### config.mk
export PLATFORM = asap7
export DESIGN_NAME = alarm_sequencer
export DESIGN_NICKNAME = d
export VERILOG_FILES = /design/src/rtl/alarm_sequencer.sv
export SDC_FILE = /design/constraint.sdc
export NUM_CORES = 1
export LEC_CHECK = 0
export ABC_AREA = 1
export BUFFER_PORTS_ARGS = -buffer_cell BUFx3_ASAP7_75t_R
export CAP_MARGIN = 20
export CORE_ASPECT_RATIO = 1.25
export CORE_MARGIN = 0.5
export CORE_UTILIZATION = 50
export CORNER = BC
export CTS_BUF_LIST = BUFx16f_ASAP7_75t_R
export DETAILED_ROUTE_END_ITERATION = 8
export PLACE_DENSITY = 0.72
export SLEW_MARGIN = 20
export SYNTH_ARGS = -nofsm -noshare
export SYNTH_HDL_FRONTEND = slang
export SYNTH_SLANG_ARGS = --single-unit
export TNS_END_PERCENT = 30
### constraint.sdc
# times in ps, capacitances in fF
create_clock -name clk -period 300 [get_ports clk]
set_clock_uncertainty 15 [all_clocks]
set_input_delay 45 -clock clk [delete_from_list [all_inputs] [get_ports clk]]
set_output_delay 45 -clock clk [all_outputs]
set_load 5 [all_outputs]
### src/rtl/alarm_sequencer.sv
// Alarm sequencer: debounces the snooze/off buttons, times ring and snooze
// periods in one-second ticks and drives the tone generator start/stop.
module alarm_sequencer #(
    parameter int unsigned TICK_CYCLES      = 62500000,
    parameter int unsigned DEBOUNCE_CYCLES  = 625000,
    parameter int unsigned SNOOZE_SEC       = 300,
    parameter int unsigned RING_TIMEOUT_SEC = 60,
    parameter int unsigned MAX_SNOOZES      = 3
) (
    input  logic       clk,
    input  logic       rst_n,
    input  logic       alarm_en,
    input  logic       time_match,
    input  logic       btn_snooze,
    input  logic       btn_off,
    output logic       start,
    output logic       stop,
    output logic       ringing,
    output logic       snoozing,
    output logic [1:0] snooze_count
);

    localparam int unsigned TickW  = (TICK_CYCLES > 1) ? $clog2(TICK_CYCLES) : 1;
    localparam int unsigned DebW   = (DEBOUNCE_CYCLES > 1) ? $clog2(DEBOUNCE_CYCLES) : 1;
    localparam int unsigned SecMax = (SNOOZE_SEC > RING_TIMEOUT_SEC) ? SNOOZE_SEC
                                                                     : RING_TIMEOUT_SEC;
    localparam int unsigned SecW   = (SecMax > 0) ? $clog2(SecMax + 1) : 1;

    localparam logic [TickW-1:0] TickLast  = TickW'(TICK_CYCLES - 1);
    localparam logic [DebW-1:0]  DebLast   = DebW'(DEBOUNCE_CYCLES - 1);
    localparam logic [SecW-1:0]  SecLast   = SecW'(SecMax);
    localparam logic [SecW-1:0]  SecRing   = SecW'(RING_TIMEOUT_SEC);
    localparam logic [SecW-1:0]  SecSnooze = SecW'(SNOOZE_SEC);
    localparam logic [1:0]       MaxSnz    = 2'(MAX_SNOOZES);

    // Bit 0 carries the snooze button, bit 1 the off button.
    localparam int BtnSnz = 0;
    localparam int BtnOff = 1;

    typedef enum logic [1:0] {StIdle, StRinging, StSnooze} state_e;

    state_e                     state_q, state_d;
    logic [1:0]                 meta_q, sync_q;
    logic [1:0]                 deb_q, deb_d, evt_q;
    logic [1:0][DebW-1:0]       deb_cnt_q, deb_cnt_d;
    logic [TickW-1:0]           tick_cnt_q, tick_cnt_d;
    logic [SecW-1:0]            sec_q, sec_d;
    logic [1:0]                 snooze_count_q, snooze_count_d;
    logic                       start_q, stop_q, ringing_q, snoozing_q;
    logic                       tick;
    logic                       snz_evt, off_evt;

    // Two-flop synchronizers for the raw buttons.
    always_ff @(posedge clk or negedge rst_n) begin
        if (!rst_n) begin
            meta_q <= '0;
            sync_q <= '0;
        end else begin
            meta_q <= {btn_off, btn_snooze};
            sync_q <= meta_q;
        end
    end

    // Debounce: a new level must differ from the accepted one for DEBOUNCE_CYCLES in a row.
    always_comb begin
        deb_d     = deb_q;
        deb_cnt_d = '0;
        for (int b = 0; b < 2; b++) begin
            if (sync_q[b] != deb_q[b]) begin
                if (deb_cnt_q[b] == DebLast) begin
                    deb_d[b] = sync_q[b];
                end else begin
                    deb_cnt_d[b] = deb_cnt_q[b] + 1'b1;
                end
            end
        end
    end

    // Debounce state and one-cycle press events on the accepted rising edge.
    always_ff @(posedge clk or negedge rst_n) begin
        if (!rst_n) begin
            deb_q     <= '0;
            deb_cnt_q <= '0;
            evt_q     <= '0;
        end else begin
            deb_q     <= deb_d;
            deb_cnt_q <= deb_cnt_d;
            evt_q     <= deb_d & ~deb_q;
        end
    end

    assign snz_evt = evt_q[BtnSnz];
    assign off_evt = evt_q[BtnOff];
    assign tick    = (tick_cnt_q == TickLast);

    // Next state and snooze budget; off wins over snooze in the same cycle.
    always_comb begin
        state_d        = state_q;
        snooze_count_d = snooze_count_q;
        unique case (state_q)
            StIdle: begin
                if (time_match && alarm_en) state_d = StRinging;
            end
            StRinging: begin
                if (off_evt || !alarm_en || (sec_q == SecRing)) begin
                    state_d = StIdle;
                end else if (snz_evt && (snooze_count_q < MaxSnz)) begin
                    state_d        = StSnooze;
                    snooze_count_d = snooze_count_q + 2'd1;
                end
            end
            StSnooze: begin
                if (off_evt || !alarm_en) begin
                    state_d = StIdle;
                end else if (sec_q == SecSnooze) begin
                    state_d = StRinging;
                end
            end
            default: state_d = StIdle;
        endcase
        if (state_d == StIdle) snooze_count_d = '0;
    end

    // Tick and seconds counters restart on every state entry; seconds saturate.
    always_comb begin
        tick_cnt_d = tick ? '0 : tick_cnt_q + 1'b1;
        sec_d      = sec_q;
        if (tick && (sec_q != SecLast)) sec_d = sec_q + 1'b1;
        if (state_d != state_q) begin
            tick_cnt_d = '0;
            sec_d      = '0;
        end
    end

    // State, counters and registered outputs derived from the next state.
    always_ff @(posedge clk or negedge rst_n) begin
        if (!rst_n) begin
            state_q        <= StIdle;
            tick_cnt_q     <= '0;
            sec_q          <= '0;
            snooze_count_q <= '0;
            start_q        <= 1'b0;
            stop_q         <= 1'b1;
            ringing_q      <= 1'b0;
            snoozing_q     <= 1'b0;
        end else begin
            state_q        <= state_d;
            tick_cnt_q     <= tick_cnt_d;
            sec_q          <= sec_d;
            snooze_count_q <= snooze_count_d;
            start_q        <= (state_d == StRinging) && (state_q != StRinging);
            stop_q         <= (state_d != StRinging);
            ringing_q      <= (state_d == StRinging);
            snoozing_q     <= (state_d == StSnooze);
        end
    end

    assign start        = start_q;
    assign stop         = stop_q;
    assign ringing      = ringing_q;
    assign snoozing     = snoozing_q;
    assign snooze_count = snooze_count_q;

endmodule

==> results.md, run 1 <==
- Synth area leaders: DFFASRHQNx1 44%, NOR2x1 10%, NAND2x1 9.5%
- Root buf cell: BUFx16f
- Clock transition at path regs: 11 ps
- DRC Markers: 0
- Period minus WS final: 263 ps
- Worst VDD drop: 0.00418 V
- Most frequent CP cell: NOR2x2
- Fin crit share: 87.6%
- Vias in the first global route: 4591
- Clock tree buffer depth: 2
- R2r endpoint: sec_q[6]
- Reg2reg setup slack: 37 ps
- Worst Setup Start Kind: flop
- Top cell type's share of synthesized area: 44.1%
- Distinct cell type count after synthesis: 29
- Dpl cells: 770
- CP Capture Type: flop
- Diodes inserted: 0
- Initial Utilization: 50.4%
- Leak: 40.4 nW
- Num rows: 51
- WL per Instance: 1.50 µm
- Post CTS Setup Buffer Count: 0
- Clock Sinks: 89
- CP delay by family, top: simple AND/OR/NAND/NOR gates
- Status: complete, no violations
- Worst path bufs/invs: 2
- Critical Path Stages: 10
- Share of layout cells above drive strength 1: 13.8%
- Sequential-to-total area share from yosys stat: 44.1%
- Die W: 12.1 µm
- Worst Path Arrival: 270 ps
- First-pass GRT wire length: 2020 µm
- Nets@finish: 687
- Worst Tran Pin Value: 96.8 ps
- Pwr/cell area: 10000 nW/µm²
- Fin Setup TNS: 0 ps
- Fmax: 3810 MHz
- Final cell count without fillers: 788
- Placed inst area: 83.9 µm²
- Most frequent cells in the layout: 103 x INVx1, 89 x NOR2x1, 89 x DFFASRHQNx1, 89 x TIEHIx1, 83 x NAND2x1
- Synth Register Bits: 89
- Mean Syn Cell Area: 0.134 µm²
- Final instance area: 87.6 µm²
- CP Max Fanout: 15
- Via count: 4713
- Placer Congestion: 0.536
- Syn-to-layout area delta: 14.5%
- Worst stage delay on the critical path: 55 ps
- Grt ovf: 0
- Fillers: 803
- Routed Antenna Nets: 0
- Worst rel slew slack: 69.7%
- Crit path from: sec_q[8]
- WL M4: 70 µm
- Io pins: 12
- Mapped Cells: 573
- HPWL Detailed: 890 µm
- RSZ-0062 raised after global routing: false
- Die H: 14.8 µm
- Synth Warn #: 1
- Largest net degree at the start of global routing: 39
- M3 wire len: 666 µm
- Largest area contributor in the netlist: DFFASRHQNx1
- Total CTS buffers: 9
- Critical path class: reg -> reg
- Clock Latency Late Sink: 39 ps
- Worst setup endpoint: sec_q[6]
- H-tree Lvls: 3
- Crit path required time: 308 ps
- Drt total wl: 1180 µm
- # port buffers: 11
- Commonest non-fill, non-tap cell in the layout: INVx1
- Tot Pwr: 0.000878 W
- Worst Reg-to-Reg Cells: 10
- Post-Syn Area: 76.5 µm²
- DRT iter0 DRCs: 99
- Std-Cell Core Area: 152 µm²
- Worst flop-to-flop path startpoint: sec_q[8]
- Crit-path slowest cell: DFFASRHQNx1
- Min-delay worst type: in -> reg
- First-pass DRT Iterations: 6
- GRT Total Usage: 8.49%
- Routed vias/inst: 5.98
- CP Cell Sequence: INVx2 -> NAND2x1 -> NOR3x1 -> NAND2x2 -> AOI21x1 -> NOR2x2 -> INVx1 -> NOR2x2 -> OAI21x1 -> NOR2x1
- Wl on M2: 425 µm
- Hold Path Stages: 2
- Final slew viol count: 0
- MaxCap Viol Count: 0
- Die ar.: 179 µm²
- Final hold viol count: 0
- Final Setup Violations: 0
- CTS tree: built
## final cells by class
| class | instances | area (µm²) | share of cell area [%] |
|---|---|---|---|
| Inverter | 106 | 4.69 | 5.36 |
| Clock buffer | 9 | 2.89 | 3.30 |
| Tap cell | 102 | 2.97 | 3.40 |
| Tie cell | 89 | 3.89 | 4.44 |
| Timing Repair Buffer | 16 | 1.43 | 1.63 |
| Clock inverter | 7 | 0.642 | 0.732 |
| Sequential cell | 89 | 33.7 | 38.5 |
| Multi-Input combinational cell | 370 | 37.3 | 42.6 |
## worst reg2reg max path, delay by kind of cell (launching register included)
family / cells / stage delay, ps
compound gates: 2 / 33
buf+inv: 2 / 32
flops: 1 / 55
simple gates: 6 / 112
## timing repair
| item | CTS | global route |
|---|---|---|
| endpoints found under the hold margin | 2 | 0 |
| setup endpoints to repair | 0 | 0 |
| hold buffers | 2 | 0 |
| gates resized for setup | 0 | 0 |
## cells in the mapped netlist, drive strengths merged
cell type,count
DFFASRHQN,89
AND5,1
OA21,9
NAND2,86
OR2,4
AND2,24
TIEHI,1
AND3,46
NOR3,10
XOR2,7
INV,106
OR4,5
NOR2,92
NAND3,16
BUF,7
AOI21,25
OAI21,17
AO21,10
XNOR2,6
OR3,2
AND4,10
## power by group
group	switching, W	total [W]	internal (W)
clock	0.000202	0.000489	0.000287
sequential	0.0000121	0.000289	0.000277
combinational	0.0000698	0.0000993	0.0000294
## through the flow
step	util [%]	hold slack, ps	setup slack [ps]
floorplan	-	4.21	60.3
detailed placement	55.3	16.4	45.4
CTS	57.7	0.364	38.6
finish	57.7	0.959	37.3
global route	57.7	0.00799	28.5
global placement	55.3	16.1	49.3
## flip-flops by register name (all words and copies together), names as in the netlist
signal        cells
snooze_count      2
ringing           1
sec_q             9
snoozing          1
deb_cnt_q        40
evt_q             2
tick_cnt_q       26
sync_q            2
meta_q            2
start             1
stop              1
deb_q             2
## worst min-delay path by stage
stage	start	end	slack [ps]
3_3_place_gp	meta_q[1]	sync_q[1]	16
2_1_floorplan	rst_n	stop	4
4_1_cts	btn_snooze	meta_q[0]	0.4
6_report	btn_snooze	meta_q[0]	1
3_5_place_dp	meta_q[0]	sync_q[0]	16
5_1_grt	btn_snooze	meta_q[0]	0.008
## routing by layer
layer	GRT usage, %	share of wire (%)	vias up
M1	-	-	1902
M2	18.3	36	2611
M3	19.0	56	182
M4	1.78	5.9	18
M5	2.07	1.6	0
M6	0	0	0
M7	0	0	-
## logic make-up after synthesis
family                 after synthesis  synth area share [%]
other                                1                0.0572
AND/OR/NAND/NOR                    296                  37.3
XOR/XNOR                            13                  2.72
AO/OA/AOI/OAI                       61                  8.75
buffers and inverters              113                  7.05
flip-flops                          89                  44.1
No activity file was read; power rests on OpenSTA's default activity.
==> run 2: changes to the inputs <==
Settings changed: CORE_MARGIN 0.5 to not set.
==> results.md, run 2 (synthesized netlist as in run 1, its figures left out) <==
- # port buffers: 11 (unchanged)
- Worst rel slew slack: 65.8% (-4.0 points)
- Final hold viol count: 0 (unchanged)
- Diodes inserted: 0 (unchanged)
- Leak: 40.4 nW (about the same)
- Period minus WS final: 256 ps (-6.60 ps)
- Crit path required time: 307 ps (about the same)
- Fin util: 58.9% (+1.2 points)
- CTS tree: built
- Hold-fix buffers, CTS: 4 (+2)
- DRC Markers: 0 (unchanged)
- Worst Setup Start Kind: flop
- Min-delay worst type: in -> reg
- Final setup margin: 43.9 ps (+6.60 ps)
- Largest net degree at the start of global routing: 75 (+92%)
- H-tree Lvls: 3 (unchanged)
- Pwr/cell area: 10000 nW/µm² (+0.11%)
- Critical path class: reg -> reg
- Commonest non-fill, non-tap cell in the layout: INVx1
- Top reg by flops: deb_cnt_q
- Nets@finish: 688 (+0.15%)
- Most frequent cells in the layout: 103 x INVx1, 89 x NOR2x1, 89 x DFFASRHQNx1, 89 x TIEHIx1, 83 x NAND2x1
- Tot Pwr: 0.000879 W (+0.11%)
- Fmax: 3900 MHz (+2.6%)
- Grt ovf: 0 (unchanged)
- Io pins: 12 (unchanged)
- Die W: 13.1 µm (+8.3%)
- Num rows: 50 (-2.0%)
- Pre-CTS WS: 45.5 ps (+0.0451 ps)
- Hold Slack: 2.13 ps (+1.17 ps)
- WL per Instance: 1.47 µm (-1.9%)
- Placer Congestion: 0.535 (-0.30%)
- FF/Latch Area: 33.7 µm² (unchanged)
- Clock Latency Late Sink: 41 ps (about the same)
- Total CTS buffers: 9 (unchanged)
- Root buf cell: BUFx16f
- Syn-to-layout area delta: 14.5% (unchanged)
- Worst Path Arrival: 263 ps (-7 ps)
- Post CTS Setup Buffer Count: 0 (unchanged)
- M3 wire len: 632 µm (-5.1%)
- Clock Sinks: 89 (unchanged)
- Wl on M2: 449 µm (+5.6%)
- Drt total wl: 1160 µm (-2.0%)
- Status: complete, no violations
- Worst Tran Pin Value: 110 ps (+12.7 ps)
- Final Setup Violations: 0 (unchanged)
- Routed Antenna Nets: 0 (unchanged)
- First-pass GRT wire length: 1980 µm (-2.0%)
- RSZ-0062 raised after global routing: false
- Initial Utilization: 51.5% (+1.0 points)
- Via count: 4691 (-0.47%)
- Die H: 15.8 µm (+6.7%)
- Die ar.: 207 µm² (+16%)
- MaxCap Viol Count: 0 (unchanged)
- Routed vias/inst: 5.96 (-0.34%)
- First-pass DRT Iterations: 3 (-3)
- Fin Setup TNS: 0 ps (unchanged)
- Post-cts sizing count: 0 (unchanged)
- Area of the multi-input gates: 37.3 µm² (unchanged)
- Fin crit share: 85.4% (-2.2 points)
- HPWL Detailed: 862 µm (-3.2%)
- DRT iter0 DRCs: 70 (-29%)
- Biggest regs: deb_cnt_q x40, tick_cnt_q x26, sec_q x9
- Vias in the first global route: 4565 (-0.57%)
- GRT Total Usage: 7.30% (-1.2 points)
- Worst VDD drop: 0.00420 V (+0.51%)
- Clock transition at path regs: 12 ps (about the same)
- Share of layout cells above drive strength 1: 14.0% (+0.13 points)
- Final slew viol count: 0 (unchanged)
- CP Capture Type: flop
- WL M4: 52 µm (-26%)
- Clock tree buffer depth: 2 (unchanged)
- Number of flip-flops in the largest register: 40 (unchanged)
- CP Max Fanout: 7 (-8)
- Fillers: 800 (-0.37%)
- Std-Cell Core Area: 149 µm² (-2.0%)
## run 2: worst paths after layout
kind | from | endpoint | slack (ps) | cells past startpoint
worst max-delay path | deb_cnt_q[0] | deb_cnt_q[14] | 44 | 8
worst min-delay path | btn_snooze | meta_q[0] | 2 | 2
worst max register to register | deb_cnt_q[0] | deb_cnt_q[14] | 44 | 8
worst min register to register | meta_q[0] | sync_q[0] | 17 | 1
max in group asynchronous | rst_n | sec_q[5] | 199 | 3
min in group asynchronous | rst_n | tick_cnt_q[3] | 4 | 2
## run 2: final cells by class
class	instances	area share, %
multi-input cells	370	42.6
flip-flops and latches	89	38.5
inverters	106	5.36
tie cells	89	4.44
well taps	100	3.33
clock buffers	9	3.30
repair buffers	17	1.70
clock inverters	7	0.732
## run 2: where the power goes
group / internal (W) / leakage [nW] / switching (W)
registers: 0.000277 / 9.06 / 0.0000120
clock network: 0.000288 / 3.42 / 0.000203
logic: 0.0000294 / 28.0 / 0.0000695
total: 0.000594 / 40.4 / 0.000285
## run 2: critical path: stages, from the launching register on
cell and delay, ps:
DFFASRHQNx1 49, NOR2x1 19, NAND3x1 25, NOR3x1 22
NAND3x1 27, NOR2x1 32, INVx1 24, NAND2x1 11
AOI21x1 11
## run 2: routing by layer
metal  part of all wire, %  track usage, %  vias up
M7                       0               0        -
M6                       0               0        0
M5                     2.1            2.31        0
M4                     4.5            1.53       20
M3                      55            15.5      137
M2                      39            16.2     2630
M1                       -               -     1904
## run 2: stage by stage
stage	cell area, µm²	std cells
floorplan	80.4	661
global placement	83.8	767
detailed placement	83.8	767
CTS	87.6	787
global route	87.6	787
finish	87.6	787
==> run 3: changes to the inputs <==
Settings changed: CELL_PAD_IN_SITES_DETAIL_PLACEMENT set to 0, CELL_PAD_IN_SITES_GLOBAL_PLACEMENT set to 1, PLACE_DENSITY 0.72 to 0.85.
==> results.md, run 3 (synthesized netlist as in run 1, its figures left out) <==
- Status: complete, no violations
- Reg2reg setup slack: 36 ps (-8 ps)
- MaxCap Viol Count: 0 (unchanged)
- Diodes inserted: 0 (unchanged)
- Worst stage delay on the critical path: 48 ps (about the same)
- Internal: 0.000585 W (-1.5%)
- Combinational power share: 11.7% (+0.4 points)
- RSZ-0062 raised after global routing: false
- Std-Cell Core Area: 149 µm² (unchanged)
- Clock tree buffer depth: 2 (unchanged)
- HPWL Detailed: 848 µm (-1.6%)
- Fmax: 3790 MHz (-2.9%)
- Routed Antenna Nets: 0 (unchanged)
- Number of flip-flops in the largest register: 40 (unchanged)
- Clock Sinks: 89 (unchanged)
- Final Setup Violations: 0 (unchanged)
- DRT iter0 DRCs: 98 (+40%)
- Worst Reg-to-Reg Cells: 9 (+1)
- Fin Setup TNS: 0 ps (unchanged)
- Via count: 4712 (+0.45%)
- Worst Tran Pin Value: 166 ps (+56.1 ps)
- Vias in the first global route: 4526 (-0.85%)
- Critical path class: reg -> reg
- Most frequent cells in the layout: 105 x INVx1, 89 x NOR2x1, 89 x DFFASRHQNx1, 89 x TIEHIx1, 83 x NAND2x1
- Crit path required time: 306 ps (about the same)
- Total CTS buffers: 9 (unchanged)
- Switching Fraction: 30.7% (-1.7 points)
- M3 wire len: 629 µm (-0.47%)
- Leak: 40.1 nW (-0.77%)
- CTS tree: built
- Wl on M2: 438 µm (-2.4%)
- Top reg by flops: deb_cnt_q
- Fin util: 58.7% (-0.21 points)
- # port buffers: 11 (unchanged)
- CP Cell Sequence: NOR2x1 -> NAND2x1 -> NOR2x1 -> NAND3x1 -> NOR2x1 -> NAND2x1 -> NOR2x1 -> XOR2x2 -> NOR2x1
- First-pass DRT Iterations: 4 (+1)
- Biggest regs: deb_cnt_q x40, tick_cnt_q x26, sec_q x9
- Post-cts sizing count: 0 (unchanged)
- Crit-path slowest cell: DFFASRHQNx1
- Syn-to-layout area delta: 14.1%
- WL per Instance: 1.47 µm (-0.31%)
- DRC Markers: 0 (unchanged)
- R2r endpoint: tick_cnt_q[19]
- Io pins: 12 (unchanged)
- Initial Utilization: 51.5% (unchanged)
- Die ar.: 207 µm² (unchanged)
- Worst rel slew slack: 48.2% (-18 points)
- Largest net degree at the start of global routing: 57 (-24%)
- WL M4: 55 µm (+5.8%)
- Period minus WS final: 264 ps (+7.59 ps)
- Num rows: 50 (unchanged)
- Psw: 0.000259 W (-8.8%)
- H-tree Lvls: 3 (unchanged)
- Grt ovf: 0 (unchanged)
- Routed vias/inst: 5.99 (+0.58%)
- Clock transition at path regs: 9 ps (-2 ps)
- Clock Latency Late Sink: 40 ps (about the same)
- CP Capture Type: flop
- Share of layout cells above drive strength 1: 13.6% (-0.42 points)
- Min-delay worst type: in -> async
- Fin crit share: 87.9% (+2.5 points)
- First-pass GRT wire length: 1990 µm (+0.50%)
- Max Used Layer: M5
- Worst Setup Start Kind: flop
- Most frequent CP cell: NOR2x1
- Placer Congestion: 0.528 (-1.3%)
- Drt total wl: 1150 µm (-0.43%)
- Flop pwr share: 34.3% (+1.4 points)
- Worst VDD drop: 0.00586 V (+39%)
- GRT Total Usage: 7.37% (+0.066 points)
- Final hold viol count: 0 (unchanged)
- CP Max Fanout: 7 (unchanged)
- Die H: 15.8 µm (unchanged)
- Worst Path Arrival: 270 ps (+7 ps)
- Final slew viol count: 0 (unchanged)
- Commonest non-fill, non-tap cell in the layout: INVx1
- Nets@finish: 688 (unchanged)
- Root buf cell: BUFx16f
- Pwr/cell area: 9670 nW/µm² (-3.6%)
- Worst flop-to-flop path startpoint: tick_cnt_q[0]
- Die W: 13.1 µm (unchanged)
- Clock share of power: 54.0% (-1.8 points)
## run 3: area by class of cell
cell class	count	area [µm²]
flip-flops and latches	89	33.7
repair buffers	17	1.49
clock buffers	9	2.89
tie cells	89	3.89
multi-input cells	370	37.3
inverters	106	4.69
well taps	100	2.92
clock inverters	6	0.335
fillers	801	61.4
## run 3: routing by layer
| metal | track usage, % | up-vias |
|---|---|---|
| M4 | 1.34 | 26 |
| M2 | 16.1 | 2645 |
| M6 | 0 | 0 |
| M1 | - | 1903 |
| M3 | 15.8 | 138 |
| M7 | 0 | - |
| M5 | 2.64 | 0 |
## run 3: worst max-delay path, delay by kind of cell (launching register included)
| kind | cells | cell delay [ps] |
|---|---|---|
| and+or+nand+nor | 8 | 158 |
| DFF | 1 | 48 |
| xor gates and xnor gates | 1 | 22 |
## run 3: worst max path at each step
| stage | start | end | slack (ps) | depth (start not counted) |
|---|---|---|---|---|
| final | tick_cnt_q[0] | tick_cnt_q[19] | 36 | 9 |
| after global routing | tick_cnt_q[0] | tick_cnt_q[19] | 29 | 9 |
| after CTS | tick_cnt_q[0] | tick_cnt_q[19] | 38 | 9 |
| after global placement | tick_cnt_q[0] | tick_cnt_q[19] | 46 | 9 |
| after detailed placement | tick_cnt_q[0] | tick_cnt_q[19] | 40 | 9 |
| after floorplan | snoozing | tick_cnt_q[3] | 60 | 9 |
## run 3: what timing repair did
action / CTS / global route
endpoints found under the hold margin: 2 / 2
setup buffers: 0 / 0
hold buffers: 2 / 2
## run 3: power by group through the flow
stage	clock [W]	combinational [W]	sequential (W)
after floorplan	0	0.0000815	0.000293
after global placement	0	0.0000975	0.000294
after detailed placement	0	0.0000978	0.000294
after CTS	0.000462	0.0000987	0.000290
after global routing	0.000476	0.000105	0.000290
final	0.000456	0.0000987	0.000289
## run 3: per-stage QoR
step	hold WS (ps)	total power (W)	worst slack, ps	std cells	area (µm²)
2_1_floorplan	4.21	0.000375	60.3	661	80.4
3_3_place_gp	16.3	0.000392	45.7	767	83.8
3_5_place_dp	16.7	0.000392	40.3	767	83.8
4_1_cts	1.08	0.000851	37.7	784	87.1
5_1_grt	10.6	0.000871	28.9	786	87.3
6_report	4.18	0.000844	36.3	786	87.3
